**src/rtl/frame_buffer_ctrl.sv**
```systemverilog
// Ping-pong frame-buffer controller.
// One single-port 1-bit RAM holds two frame banks. The RAM address MSB
// selects the bank. The capture stage writes into the write bank (wb).
// The processor reads the completed frame from the read bank (rb).
// Camera writes always take the RAM port ahead of processor reads.
// Optional feature: define FRAME_BUFFER_DROP_COUNT_EN to add the
// dropped_frames[7:0] output. It is a saturating count of frames that
// were discarded because the processor still held the previous frame.
module frame_buffer_ctrl #(
    parameter int ADDR_W       = 17,
    parameter int FRAME_PIXELS = 76800
) (
    input  logic              clk,
    input  logic              reset,
    input  logic              cap_wr_en,
    input  logic [ADDR_W-1:0] cap_wr_addr,
    input  logic              cap_wr_data,
    input  logic              cap_frame_done,
    input  logic              proc_rd_req,
    input  logic [ADDR_W-1:0] proc_rd_addr,
    output logic              proc_rd_gnt,
    output logic              proc_rd_valid,
    output logic              proc_rd_data,
    output logic              frame_ready,
    input  logic              frame_release,
    output logic [ADDR_W:0]   ram_addr,
    output logic              ram_we,
    output logic              ram_wdata,
    input  logic              ram_rdata
`ifdef FRAME_BUFFER_DROP_COUNT_EN
    ,
    output logic [7:0]        dropped_frames
`endif
);

    localparam logic [ADDR_W-1:0] FRAME_LIMIT = ADDR_W'(FRAME_PIXELS);

    typedef enum logic {EMPTY, FULL} state_t;

    state_t state_reg, state_next;
    logic   wb_reg, wb_next;
    logic   rb_reg, rb_next;
    logic   frame_valid_reg, frame_valid_next;
    logic   rd_pending_reg;
    logic   rd_oor_reg;

    // A frame-done pulse counts only when the frame began at address 0.
    logic accepted_done;
    assign accepted_done = cap_frame_done & frame_valid_reg;

    assign frame_ready = (state_reg == FULL);

    // Bank ownership and frame-validity state register.
    always_ff @(posedge clk) begin
        if (reset) begin
            state_reg       <= EMPTY;
            wb_reg          <= 1'b0;
            rb_reg          <= 1'b0;
            frame_valid_reg <= 1'b0;
        end else begin
            state_reg       <= state_next;
            wb_reg          <= wb_next;
            rb_reg          <= rb_next;
            frame_valid_reg <= frame_valid_next;
        end
    end

    // Owner FSM: hand over completed frames, or drop them while the processor is busy.
    always_comb begin
        state_next = state_reg;
        wb_next    = wb_reg;
        rb_next    = rb_reg;
        case (state_reg)
            EMPTY: begin
                if (accepted_done) begin
                    rb_next    = wb_reg;
                    wb_next    = ~wb_reg;
                    state_next = FULL;
                end
            end
            FULL: begin
                if (accepted_done && frame_release) begin
                    // The processor frees its bank just as a new frame completes: swap and stay full.
                    rb_next = wb_reg;
                    wb_next = ~wb_reg;
                end else if (frame_release) begin
                    state_next = EMPTY;
                end
                // If only accepted_done is set, the frame is dropped and the
                // next frame overwrites the same write bank.
            end
            default: state_next = EMPTY;
        endcase
    end

    // A frame becomes valid when address 0 is written, and is closed by frame-done.
    always_comb begin
        frame_valid_next = frame_valid_reg;
        if (cap_frame_done) begin
            frame_valid_next = 1'b0;
        end
        if (cap_wr_en && (cap_wr_addr == '0)) begin
            frame_valid_next = 1'b1;
        end
    end

    // RAM port arbitration: the capture writer takes priority over processor reads.
    always_comb begin
        ram_we      = 1'b0;
        ram_addr    = '0;
        ram_wdata   = 1'b0;
        proc_rd_gnt = 1'b0;
        if (!reset) begin
            if (cap_wr_en) begin
                // An out-of-range write still occupies the port but does not write.
                ram_we    = (cap_wr_addr < FRAME_LIMIT);
                ram_addr  = {wb_reg, cap_wr_addr};
                ram_wdata = cap_wr_data;
            end else if (proc_rd_req && frame_ready) begin
                proc_rd_gnt = 1'b1;
                ram_addr    = {rb_reg, proc_rd_addr};
            end
        end
    end

    // Read-return pipeline that matches the one-cycle RAM read latency.
    always_ff @(posedge clk) begin
        if (reset) begin
            rd_pending_reg <= 1'b0;
            rd_oor_reg     <= 1'b0;
        end else begin
            rd_pending_reg <= proc_rd_gnt;
            rd_oor_reg     <= proc_rd_gnt && (proc_rd_addr >= FRAME_LIMIT);
        end
    end

    assign proc_rd_valid = rd_pending_reg;
    assign proc_rd_data  = rd_pending_reg & ~rd_oor_reg & ram_rdata;

`ifdef FRAME_BUFFER_DROP_COUNT_EN
    logic [7:0] drop_cnt_reg;

    // Saturating count of frames discarded while the processor held its bank.
    always_ff @(posedge clk) begin
        if (reset) begin
            drop_cnt_reg <= 8'd0;
        end else if (frame_ready && accepted_done && !frame_release && (drop_cnt_reg != 8'hFF)) begin
            drop_cnt_reg <= drop_cnt_reg + 8'd1;
        end
    end

    assign dropped_frames = drop_cnt_reg;
`endif

endmodule

```
**config.mk**
```make
export PLATFORM = ihp-sg13g2
export DESIGN_NAME = frame_buffer_ctrl
export DESIGN_NICKNAME = d
export VERILOG_FILES = /design/src/rtl/frame_buffer_ctrl.sv
export SDC_FILE = /design/constraint.sdc
export NUM_CORES = 1
export LEC_CHECK = 0
export BUFFER_PORTS_ARGS = -buffer_cell sg13g2_buf_2
export CAP_MARGIN = 15
export CORE_AREA = 25 25 88 91
export DETAILED_ROUTE_END_ITERATION = 8
export DIE_AREA = 0 0 113 116
export HOLD_SLACK_MARGIN = 0.02
export PLACE_DENSITY = 0.63
export SETUP_SLACK_MARGIN = 0.2
export SLEW_MARGIN = 20
export SYNTH_ARGS = -nofsm -noshare
export SYNTH_HDL_FRONTEND = slang
export SYNTH_SLANG_ARGS = --single-unit
export TNS_END_PERCENT = 20
```
**constraint.sdc**
```tcl
create_clock -name clk -period 0.8 [get_ports clk]
set_input_delay 0.04 -clock clk [delete_from_list [all_inputs] [get_ports clk]]
set_output_delay 0.04 -clock clk [all_outputs]
set_load 0.01 [all_outputs]
```
==> results of run 1 <==
-- layout make-up --
cell class | instances | area (sq um) | area share (%)
Sequential cell | 6 | 296 | 15.5
Tie cell | 6 | 43.5 | 2.28
Timing Repair Buffer | 80 | 777 | 40.7
Multi-Input combinational cell | 69 | 729 | 38.2
Inverter | 4 | 27.2 | 1.43
Clock buffer | 4 | 34.5 | 1.81
-- logic make-up after synthesis --
kind of cell,Yosys count
buffers and inverters,8
AND/OR/NAND/NOR,40
other,1
flip-flops,6
AO/OA/AOI/OAI,29
-- cells in the mapped netlist, types with 2 or more instances --
cell type,number
nor3_1,2
dfrbpq_1,6
nand2_1,2
nand3_1,2
o21ai_1,5
inv_1,4
buf_2,2
nor2_1,3
a21o_1,18
and3_1,2
nor4_1,3
a21oi_1,6
and2_1,19
-- stage by stage --
stage	power (uW)	util, %	std cells	setup TNS [ns]	cell area, sq um
2_1_floorplan	475	-	89	0	1140
3_3_place_gp	583	42.7	156	0	1710
3_5_place_dp	588	42.7	156	-0.0999	1710
4_1_cts	761	47.1	169	-1.45	1890
5_1_grt	801	47.6	169	-2.60	1910
6_report	763	47.6	169	-1.30	1910
-- placed cells by master, fill, tap and decap left out, types with 2 or more instances in the layout --
cell	instances
a21oi_1	5
buf_1	8
a21o_1	18
buf_2	72
inv_1	3
and2_1	19
nor4_1	3
nor2_1	3
and3_1	2
o21ai_1	5
dfrbpq_1	5
nand3_1	2
tiehi	6
nand2_1	2
nor3_2	2
nor2b_2	2
-- power breakdown --
part / total (uW) / internal, uW / switching, uW
clock: 159 / 87.6 / 71.4
combinational: 199 / 116 / 83.0
sequential: 405 / 405 / 0.000232
total: 763 / 608 / 154
-- final timing paths --
path,to,slack [ns]
worst max-delay path,ram_addr[8],-0.08
worst min-delay path,wb_reg,0.05
worst max register to register,proc_rd_valid,-0.05
worst min register to register,frame_valid_reg,0.30
-- routing by layer --
layer   wire length (um)  track usage [%]  up-vias
Metal5                 0                0        -
Metal3              1690             6.24       15
Metal4                71                0        0
Metal2              2740             13.2      346
Metal1                 -                -      457
-- repair_timing --
action,4_1_cts,5_1_grt
setup endpoints to repair,24,28
hold endpoints to repair,1,0
pin swaps,17,4
hold buffers,1,0
gates cloned,0,0
resized for setup,10,3
setup buffers,8,0
==> metrics.md, run 1 <==
| Metric | Value |
|---|---|
| Post-synthesis register bit count | `6` |
| I/O pin count | `66` |
| Worst-skew pair later-pin latency | `0.15 ns` |
| Synth-to-layout area growth | `74.6%` |
| Worst Hold Launch | `reset` |
| Final Critical Period | `0.879 ns` |
| DR pass1 iterations | `4` |
| Tightest Pin Transition | `0.185 ns` |
| Clk root buf | `buf_2` |
| Peak VDD IR | `3.29 mV` |
| Post-Route WL | `4500 um` |
| Input/output buffers | `65` |
| Vias in the first global route | `835` |
| CP max FO | `7` |
| Starting Density | `27.2%` |
| Worst-case clock buffer depth | `2` |
| Leakage | `0.139 uW` |
| N_taps | `0` |
| Global-route wire length before repair | `6440 um` |
| CTS tree | `done` |
| Htree depth | `1` |
| Clock transition at the registers of the reported paths | `0.04 ns` |
| Die H | `116 um` |
| Simple-Gate Fraction of Synth Area | `35.2%` |
| Avg Inst Size Synth | `13.0 sq um` |
| Tot GR Track Use | `4.69%` |
| Critical Path Stages | `5` |
| DP HPWL | `3920 um` |
| CP arrival | `0.84 ns` |
| Synthesized cell area | `1090 sq um` |
| CTS buffer count | `3` |
| Fillers | `274` |
| Worst hold path type | `in2reg` |
| Worst EP required | `0.76 ns` |
| XOR/XNOR Fraction of Synth Area | `0%` |
| Die width | `113 um` |
| Top_reg_cell synth | `dfrbpq_1` |
| Synth Warn # | `1` |
| Layout cell share with drive strength beyond 1 | `49.1%` |
| # clock sinks | `6` |
| Compound-Gate Fraction of Synth Area | `30.1%` |
| Vias post-DR | `818` |
| Gpl congestion | `0.554` |
| Min-Delay Path Depth | `2` |
| Critical path class | `reg2out` |
| Post-Place Worst Slack | `-0.0191 ns` |
| Post-synthesis mux area share | `0%` |
| RSZ-0062 raised after global routing | `yes` |
| CP max stage cell | `dfrbpq_2` |
| DRT antenna net count | `0` |
| Seq/Total Area, Yosys | `26.9%` |
| N_diodes | `0` |
| DIE AREA | `13100 sq um` |
| R2R depth | `8` |
| Worst path cell trace | `nand2_2, nor3_2, buf_2, a21o_1, buf_2` |
| Fmax | `1140 MHz` |
| CP top delay family | `buffers and inverters` |
| Setup crit end kind | `output pin` |
| Max Cap Violations | `0` |
| Final WS setup | `-0.0794 ns` |
| Worst slew margin | `92.6%` |
| CP peak stage delay | `0.19 ns` |
| CP bufs+invs | `2` |
| Yosys cell types | `23` |
| Core area | `4010 sq um` |
| Final setup viols | `20` |
| Worst hold margin | `0.0489 ns` |
| Vias/cell | `4.84` |
| Area share of the largest cell type after synthesis | `26.9%` |
| Largest family of logic cells by synthesized area | `simple AND/OR/NAND/NOR gates` |
| Final slew viol count | `0` |
| Part of the cycle the worst path needs | `110%` |
| Nets | `212` |
| Clock skew | `0.00489 ns` |
| WL/cell | `26.6 um` |
| CP Launch Point | `frame_ready` |
| Pin count of the biggest net entering global routing | `9` |
| Critical Path Source Type | `flip-flop` |
| Outcome | `complete, but fails checks` |
| Most used cell, CP | `buf_2` |
| Synth area leaders | `dfrbpq_1 (27%), a21o_1 (21%), and2_1 (16%), a21oi_1 (5.0%), o21ai_1 (4.2%)` |
| Max-fanout violation count | `0` |
| Reg2reg start | `frame_ready` |
| Syn Inst Count | `84` |
| Initial antenna violation count | `0` |
| GR Overflow Total | `0` |
| # DRC | `0` |
| FP Rows | `17` |
| Failing checks | `negative setup slack` |
| Largest area contributor in the netlist | `dfrbpq_1` |
| Hold Fails Final Rpt | `0` |
| Number of DRC markers in iteration 0 | `39` |
| Pwr Density | `400 nW/um^2` |
(Power assumes the default switching activity.)
==> run 2, diff against run 1 <==
--- a/config.mk
+++ b/config.mk
@@ -6,12 +6,11 @@
 export NUM_CORES = 1
 export LEC_CHECK = 0
 export BUFFER_PORTS_ARGS = -buffer_cell sg13g2_buf_2
-export CAP_MARGIN = 15
+export CAP_MARGIN = 10
 export CORE_AREA = 25 25 88 91
 export DETAILED_ROUTE_END_ITERATION = 8
 export DIE_AREA = 0 0 113 116
 export HOLD_SLACK_MARGIN = 0.02
-export PLACE_DENSITY = 0.63
 export SETUP_SLACK_MARGIN = 0.2
 export SLEW_MARGIN = 20
 export SYNTH_ARGS = -nofsm -noshare
==> run 2 against run 1 <==
  * The run still ends with negative setup slack unresolved
  * Design area is 0.48% higher
  * Final cell count is 1.2% lower
  * Power is 0.46% lower
  * Register-to-register slack better by 0.10 ns
  * Hold slack worse by 0.0067 ns
  * Critical path depth is 1 higher
  * Sequential power hardly changed
  * Clock power is 3% higher
  * Non-clock buffer count is 2 lower
  * Die area stayed put
  * Critical path type unchanged
==> metrics.md, run 2 (synthesis gave the netlist of run 1 again) <==
| Metric | Value |
|---|---|
| Tot GR Track Use | `4.37% (was 4.69%)` |
| CP arrival | `0.89 ns (was 0.84 ns)` |
| Die H | `116 um (unchanged)` |
| Most frequent cells in the layout | `buf_2 (68), and2_1 (19), a21o_1 (18), buf_1 (7) (was buf_2 (72), and2_1 (19), a21o_1 (18), buf_1 (8), tiehi (6))` |
| Final WS setup | `-0.132 ns (was -0.0794 ns)` |
| I/O pin count | `66 (unchanged)` |
| Clock skew | `0.00562 ns (was 0.00489 ns)` |
| Area of the multi-input gates | `717 sq um (was 729 sq um)` |
| Clk root buf | `buf_2 (unchanged)` |
| Post-Place Worst Slack | `-0.0259 ns (was -0.0191 ns)` |
| CP top delay family | `buffers and inverters (unchanged)` |
| Max Cap Violations | `0 (unchanged)` |
| Outcome | `complete, but fails checks (unchanged)` |
| Nets | `210 (was 212)` |
| Critical Path Source Type | `flip-flop (unchanged)` |
| Switch Pwr | `153 uW (was 154 uW)` |
| Fillers | `250 (was 274)` |
| Core area | `4010 sq um (unchanged)` |
| Comb power frac | `25.3% (was 26.1%)` |
| Worst path cell trace | `nand2_2, nor3_2, buf_2, buf_8, a21o_1, buf_2 (was nand2_2, nor3_2, buf_2, a21o_1, buf_2)` |
| CTS tree | `done (unchanged)` |
| CP bufs+invs | `3 (was 2)` |
| Number of DRC markers in iteration 0 | `57 (was 39)` |
| Initial antenna violation count | `0 (unchanged)` |
| Final Util | `47.8% (was 47.6%)` |
| Starting Density | `27.2% (unchanged)` |
| Synth-to-layout area growth | `75.4% (was 74.6%)` |
| Reg area | `296 sq um (unchanged)` |
| N_diodes | `0 (unchanged)` |
| Part of the cycle the worst path needs | `117% (was 110%)` |
| Clock power frac | `21.4% (was 20.9%)` |
| Die width | `113 um (unchanged)` |
| Leakage | `0.144 uW (was 0.139 uW)` |
| Final Critical Period | `0.932 ns (was 0.879 ns)` |
| Final slew viol count | `0 (unchanged)` |
| DR pass1 iterations | `4 (unchanged)` |
| Worst hold path type | `in2reg (unchanged)` |
| Hold Fails Final Rpt | `0 (unchanged)` |
| DRT antenna net count | `0 (unchanged)` |
| Layout cell share with drive strength beyond 1 | `47.3% (was 49.1%)` |
| CP peak stage delay | `0.19 ns (about the same)` |
| Max-fanout violation count | `0 (unchanged)` |
| Vias/cell | `4.62 (was 4.84)` |
| Worst-case clock buffer depth | `2 (unchanged)` |
| Sw frac | `20.1% (was 20.2%)` |
| Gpl congestion | `0.551 (was 0.554)` |
| Pin count of the biggest net entering global routing | `9 (unchanged)` |
| Worst EP required | `0.76 ns (about the same)` |
| CP max FO | `8 (was 7)` |
| Worst-skew pair later-pin latency | `0.15 ns (about the same)` |
| Critical path class | `reg2out (unchanged)` |
| Most used cell, CP | `buf_2 (unchanged)` |
| Fmax | `1070 MHz (was 1140 MHz)` |
| RSZ-0062 raised after global routing | `yes (unchanged)` |
| Commonest non-fill, non-tap cell in the layout | `buf_2 (unchanged)` |
| Vias post-DR | `772 (was 818)` |
| Htree depth | `1 (unchanged)` |
| Input/output buffers | `65 (unchanged)` |
| Clock transition at the registers of the reported paths | `0.05 ns (was 0.04 ns)` |
| N_taps | `0 (unchanged)` |
| DP HPWL | `3740 um (was 3920 um)` |
| DIE AREA | `13100 sq um (unchanged)` |
| WL/cell | `25.1 um (was 26.6 um)` |
| FP Rows | `17 (unchanged)` |
| CTS buffer count | `3 (unchanged)` |
| Cell Int Power | `606 uW (was 608 uW)` |
| Global-route wire length before repair | `6030 um (was 6440 um)` |
| Worst slew margin | `94.2% (was 92.6%)` |
| # DRC | `0 (unchanged)` |
| Post-Route WL | `4190 um (was 4500 um)` |
| # clock sinks | `6 (unchanged)` |
| Setup crit end kind | `output pin (unchanged)` |
| Vias in the first global route | `796 (was 835)` |
| Failing checks | `negative setup slack (unchanged)` |
| Final setup viols | `19 (was 20)` |
| Sequential share of power | `53.3% (was 53.1%)` |
| GR Overflow Total | `0 (unchanged)` |
| Tightest Pin Transition | `0.145 ns (was 0.185 ns)` |
| Peak VDD IR | `2.29 mV (was 3.29 mV)` |
| CP max stage cell | `dfrbpq_2 (unchanged)` |
| Pwr Density | `396 nW/um^2 (was 400 nW/um^2)` |
## run 2: power groups by stage
| stage | Combinational (uW) | Clock, uW | Sequential (uW) |
|---|---|---|---|
| after floorplan | 64.8 | 0 | 410 |
| after global placement | 171 | 0 | 410 |
| after detailed placement | 175 | 0 | 410 |
| after CTS | 180 | 169 | 404 |
| after global routing | 209 | 186 | 404 |
| final | 192 | 163 | 405 |
## run 2: through the flow
| step | TNS, ns | hold WS [ns] | area (sq um) | power, uW | instances |
|---|---|---|---|---|---|
| CTS | -1.51 | 0.0256 | 1860 | 754 | 166 |
| global placement | 0 | 0.188 | 1720 | 581 | 157 |
| finish | -1.86 | 0.0422 | 1920 | 759 | 167 |
| global route | -3.07 | 0.0337 | 1920 | 798 | 167 |
| floorplan | 0 | 0.0927 | 1140 | 475 | 89 |
| detailed placement | -0.225 | 0.181 | 1720 | 585 | 157 |
## run 2: path summary, 6_finish.rpt
| path | start | end | slack (ns) | depth (start not counted) |
|---|---|---|---|---|
| hold / removal | reset | wb_reg | 0.04 | 2 |
| hold reg to reg | frame_valid_reg | frame_valid_reg | 0.31 | 2 |
| setup reg to reg | frame_ready | rd_oor_reg | 0.05 | 5 |
| setup / recovery | frame_ready | ram_addr[12] | -0.13 | 6 |
## run 2: metal layers
layer   wire [um]  track usage (%)  vias to the layer above  share of wire [%]
Metal5          0                0                        -                  0
Metal4          6                0                        0               0.14
Metal3       1420             5.66                        2                 34
Metal2       2760             12.5                      317                 66
Metal1          -                -                      453                  -
## run 2: final cells by class
cell class / count / share of cell area, %
clock buffers: 4 / 1.80
inverters: 4 / 1.14
multi-input cells: 69 / 37.4
flip-flops and latches: 6 / 15.4
tie cells: 6 / 2.27
repair buffers: 78 / 42.0
## run 2: timing repair
action	CTS	global route
hold endpoints to repair	0	1
pin swaps	17	2
gates resized for setup	9	3
setup buffers	5	0
setup endpoints to repair	23	24
hold buffers	0	1
==> run 3, diff against run 2 <==
--- a/config.mk
+++ b/config.mk
@@ -5,6 +5,7 @@
 export SDC_FILE = /design/constraint.sdc
 export NUM_CORES = 1
 export LEC_CHECK = 0
+export ABC_AREA = 1
 export BUFFER_PORTS_ARGS = -buffer_cell sg13g2_buf_2
 export CAP_MARGIN = 10
 export CORE_AREA = 25 25 88 91
==> run 3 against run 2 <==
  * The run still ends with negative setup slack unresolved
  * Clock power decreased by 5%
  * Register-to-register slack improved by 0.04 ns
  * Utilization decreased by 1.7 points
  * Sequential cell count unchanged
  * Sequential share of layout area increased by 0.56 points
  * Combinational power decreased by 8%
  * Die area unchanged
  * Sequential power about the same
  * Hold slack improved by 0.0031 ns
  * Final cell count increased by 14%
  * Design area decreased by 3.5%
  * Critical path type unchanged
==> metrics.md, run 3 <==
| Metric | Value |
|---|---|
| Seq/Total Area, Yosys | `26.1% (was 26.9%)` |
| Synth Warn # | `1 (unchanged)` |
| Post-Place Worst Slack | `-0.0159 ns (was -0.0259 ns)` |
| CP max stage cell | `dfrbpq_2 (unchanged)` |
| Register-to-register setup slack | `0.09 ns (was 0.05 ns)` |
| Max Cap Violations | `0 (unchanged)` |
| Yosys cell types | `15 (was 23)` |
| # clock sinks | `6 (unchanged)` |
| CTS tree | `done (unchanged)` |
| Clock skew | `0.00454 ns (was 0.00562 ns)` |
| Reg2reg start | `frame_ready (unchanged)` |
| Worst slew margin | `93.5% (was 94.2%)` |
| Fin cells | `191 (was 167)` |
| Critical path class | `reg2out (unchanged)` |
| Input/output buffers | `65 (unchanged)` |
| Core area | `4010 sq um (unchanged)` |
| Top_reg_cell synth | `dfrbpq_1 (unchanged)` |
| CTS buffer count | `3 (unchanged)` |
| Setup crit end kind | `output pin (unchanged)` |
| Final setup viols | `19 (unchanged)` |
| N_diodes | `0 (unchanged)` |
| R2R depth | `4 (was 5)` |
| DR pass1 iterations | `4 (unchanged)` |
| Tightest Pin Transition | `0.164 ns (was 0.145 ns)` |
| Worst Hold Launch | `cap_wr_en (was reset)` |
| Htree depth | `1 (unchanged)` |
| CP arrival | `0.92 ns (was 0.89 ns)` |
| RSZ-0062 raised after global routing | `yes (unchanged)` |
| Die width | `113 um (unchanged)` |
| Nets | `234 (was 210)` |
| DIE AREA | `13100 sq um (unchanged)` |
| Global-route wire length before repair | `6040 um (was 6030 um)` |
| Largest area contributor in the netlist | `dfrbpq_1 (unchanged)` |
| Critical Path Source Type | `flip-flop (unchanged)` |
| Die H | `116 um (unchanged)` |
| Uppermost layer routed | `Metal4 (unchanged)` |
| Avg Inst Size Synth | `10.3 sq um (was 13.0 sq um)` |
| Metal4 WL | `29 um (was 6 um)` |
| Most frequent cells in the layout | `buf_2 (69), inv_1 (22), nand2_1 (20), o21ai_1 (20) (was buf_2 (68), and2_1 (19), a21o_1 (18), buf_1 (7))` |
| Leakage | `0.140 uW (was 0.144 uW)` |
| Synth area leaders | `dfrbpq_1 (26%), o21ai_1 (16%), nand2_1 (13%), inv_1 (11%), nand2_2 (9.7%) (was dfrbpq_1 (27%), a21o_1 (21%), and2_1 (16%), a21oi_1 (5.0%), o21ai_1 (4.2%))` |
| Vias in the first global route | `903 (was 796)` |
| Layout cell share with drive strength beyond 1 | `44.0% (was 47.3%)` |
| Gpl congestion | `0.589 (was 0.551)` |
| Clk root buf | `buf_2 (unchanged)` |
| Peak VDD IR | `1.02 mV (was 2.29 mV)` |
| Worst-skew pair later-pin latency | `0.14 ns (was 0.15 ns)` |
| Post-synth top cells | `inv_1 (22), nand2_1 (20), o21ai_1 (20), nor2_1 (11), nand2_2 (10) (was and2_1 (19), a21o_1 (18), a21oi_1 (6), dfrbpq_1 (6), o21ai_1 (5))` |
| Commonest non-fill, non-tap cell in the layout | `buf_2 (unchanged)` |
| Post-Route WL | `4210 um (was 4190 um)` |
| WL/cell | `22.0 um (was 25.1 um)` |
| Min-Delay Path Depth | `2 (unchanged)` |
| Vias/cell | `4.58 (was 4.62)` |
| Vias post-DR | `875 (was 772)` |
| Outcome | `complete, but fails checks (unchanged)` |
| CP peak stage delay | `0.19 ns (about the same)` |
| DP HPWL | `3880 um (was 3740 um)` |
| DR WL Metal3 | `2250 um (was 1420 um)` |
| Clock transition at the registers of the reported paths | `0.04 ns (was 0.05 ns)` |
| Post-synthesis register bit count | `6 (unchanged)` |
| Max-fanout violation count | `0 (unchanged)` |
| Initial antenna violation count | `0 (unchanged)` |
| Total power | `738 uW (was 759 uW)` |
| Worst-case clock buffer depth | `2 (unchanged)` |
| Part of the cycle the worst path needs | `120% (was 117%)` |
| GR Overflow Total | `0 (unchanged)` |
| Worst path cell trace | `nand2_2, nor3_2, buf_4, nand2_1, o21ai_1, buf_2 (was nand2_2, nor3_2, buf_2, buf_8, a21o_1, buf_2)` |
| DRT antenna net count | `0 (unchanged)` |
| Placed insts | `186 (was 157)` |
| N_taps | `0 (unchanged)` |
| Syn Inst Count | `109 (was 84)` |
| Hold Fails Final Rpt | `0 (unchanged)` |
| Failing checks | `negative setup slack (unchanged)` |
| Post-route Metal2 wirelength | `1930 um (was 2760 um)` |
| Synthesized cell area | `1130 sq um (was 1090 sq um)` |
| Min-Delay Endpoint | `proc_rd_valid (was wb_reg)` |
| Number of DRC markers in iteration 0 | `29 (was 57)` |
| Worst hold path type | `in2reg (unchanged)` |
| Synth-to-layout area growth | `64.1% (was 75.4%)` |
| Final WS setup | `-0.157 ns (was -0.132 ns)` |
| Area share of the largest cell type after synthesis | `26.1% (was 26.9%)` |
| Pwr Density | `399 nW/um^2 (was 396 nW/um^2)` |
| FP Rows | `17 (unchanged)` |
| Tot GR Track Use | `4.39% (was 4.37%)` |
| CP max FO | `8 (unchanged)` |
| Worst EP required | `0.76 ns (about the same)` |
| I/O pin count | `66 (unchanged)` |
| Final Util | `46.1% (was 47.8%)` |
| Final slew viol count | `0 (unchanged)` |
| Most frequent cell after synthesis | `inv_1 (was and2_1)` |
| Pin count of the biggest net entering global routing | `9 (unchanged)` |
| Reg-to-reg endpoint | `rd_oor_reg (unchanged)` |
| Final Critical Period | `0.957 ns (was 0.932 ns)` |
| # DRC | `0 (unchanged)` |
| Fmax | `1040 MHz (was 1070 MHz)` |
| Starting Density | `28.1% (was 27.2%)` |
## run 3: changes by cell type in the layout (fill, tap and decap cells not counted), sizes merged, moves of 2 or more
| cell | delta |
|---|---|
| a21o | -18 |
| a21oi | +2 |
| and2 | -19 |
| and3 | -2 |
| inv | +18 |
| nand2 | +27 |
| nand2b | +2 |
| nor2 | +8 |
| nor4 | -3 |
| o21ai | +15 |
## run 3: cells by family (layout without fill, tap and decap cells)
group | after synthesis | in the layout | synth area share, %
AND/OR/NAND/NOR | 49 | 49 | 36.7
flip-flops | 6 | 6 | 26.1
other | 1 | 6 | 0.644
AO/OA/AOI/OAI | 28 | 28 | 22.5
buffers and inverters | 25 | 102 | 14.0
## run 3: worst max path at each step
stage / startpoint / end / slack [ns] / depth (start not counted)
after floorplan: frame_ready / ram_addr[10] / 0.02 / 5
after global placement: frame_ready / ram_addr[3] / 0.01 / 6
after detailed placement: frame_ready / ram_addr[1] / -0.02 / 6
after CTS: frame_ready / ram_addr[3] / -0.16 / 6
after global routing: frame_ready / ram_addr[0] / -0.21 / 6
final: frame_ready / ram_addr[3] / -0.16 / 6
## run 3: layout make-up
cell class / instances / area (sq um)
Clock buffer: 4 / 34.5
Fill cell: 281 / 2160
Inverter: 22 / 120
Multi-Input combinational cell: 77 / 677
Sequential cell: 6 / 296
Tie cell: 6 / 43.5
Timing Repair Buffer: 76 / 679
## run 3: where the power goes
group / switching, uW / internal, uW
Combinational: 86.2 / 91.0
Sequential: 0.000146 / 405
Clock: 67.7 / 87.6
## run 3: repair_timing
action | in CTS | in global routing
hold buffers | 0 | 0
gates resized for setup | 2 | 1
setup buffers | 0 | 1
hold endpoints to repair | 0 | 0
endpoints found under the setup margin | 24 | 26
pin swaps | 1 | 0
## run 3: through the flow
step / hold slack (ns) / area (sq um) / TNS, ns
after floorplan: 0.0927 / 1160 / 0
after global placement: 0.197 / 1790 / 0
after detailed placement: 0.194 / 1790 / -0.0648
after CTS: 0.0401 / 1840 / -2.45
after global routing: 0.0427 / 1850 / -3.59
final: 0.0453 / 1850 / -2.35
## run 3: worst max-delay path: cells and delay by family (launching register included)
family | cells | cell delay [ns]
AO/OA/AOI/OAI | 1 | 0.05
buffers and inverters | 2 | 0.28
flip-flops | 1 | 0.19
AND/OR/NAND/NOR | 3 | 0.26
## run 3: layer usage
metal,vias up,track usage (%)
Metal5,-,0
Metal4,0,0
Metal1,495,-
Metal3,10,8.31
Metal2,370,9.28
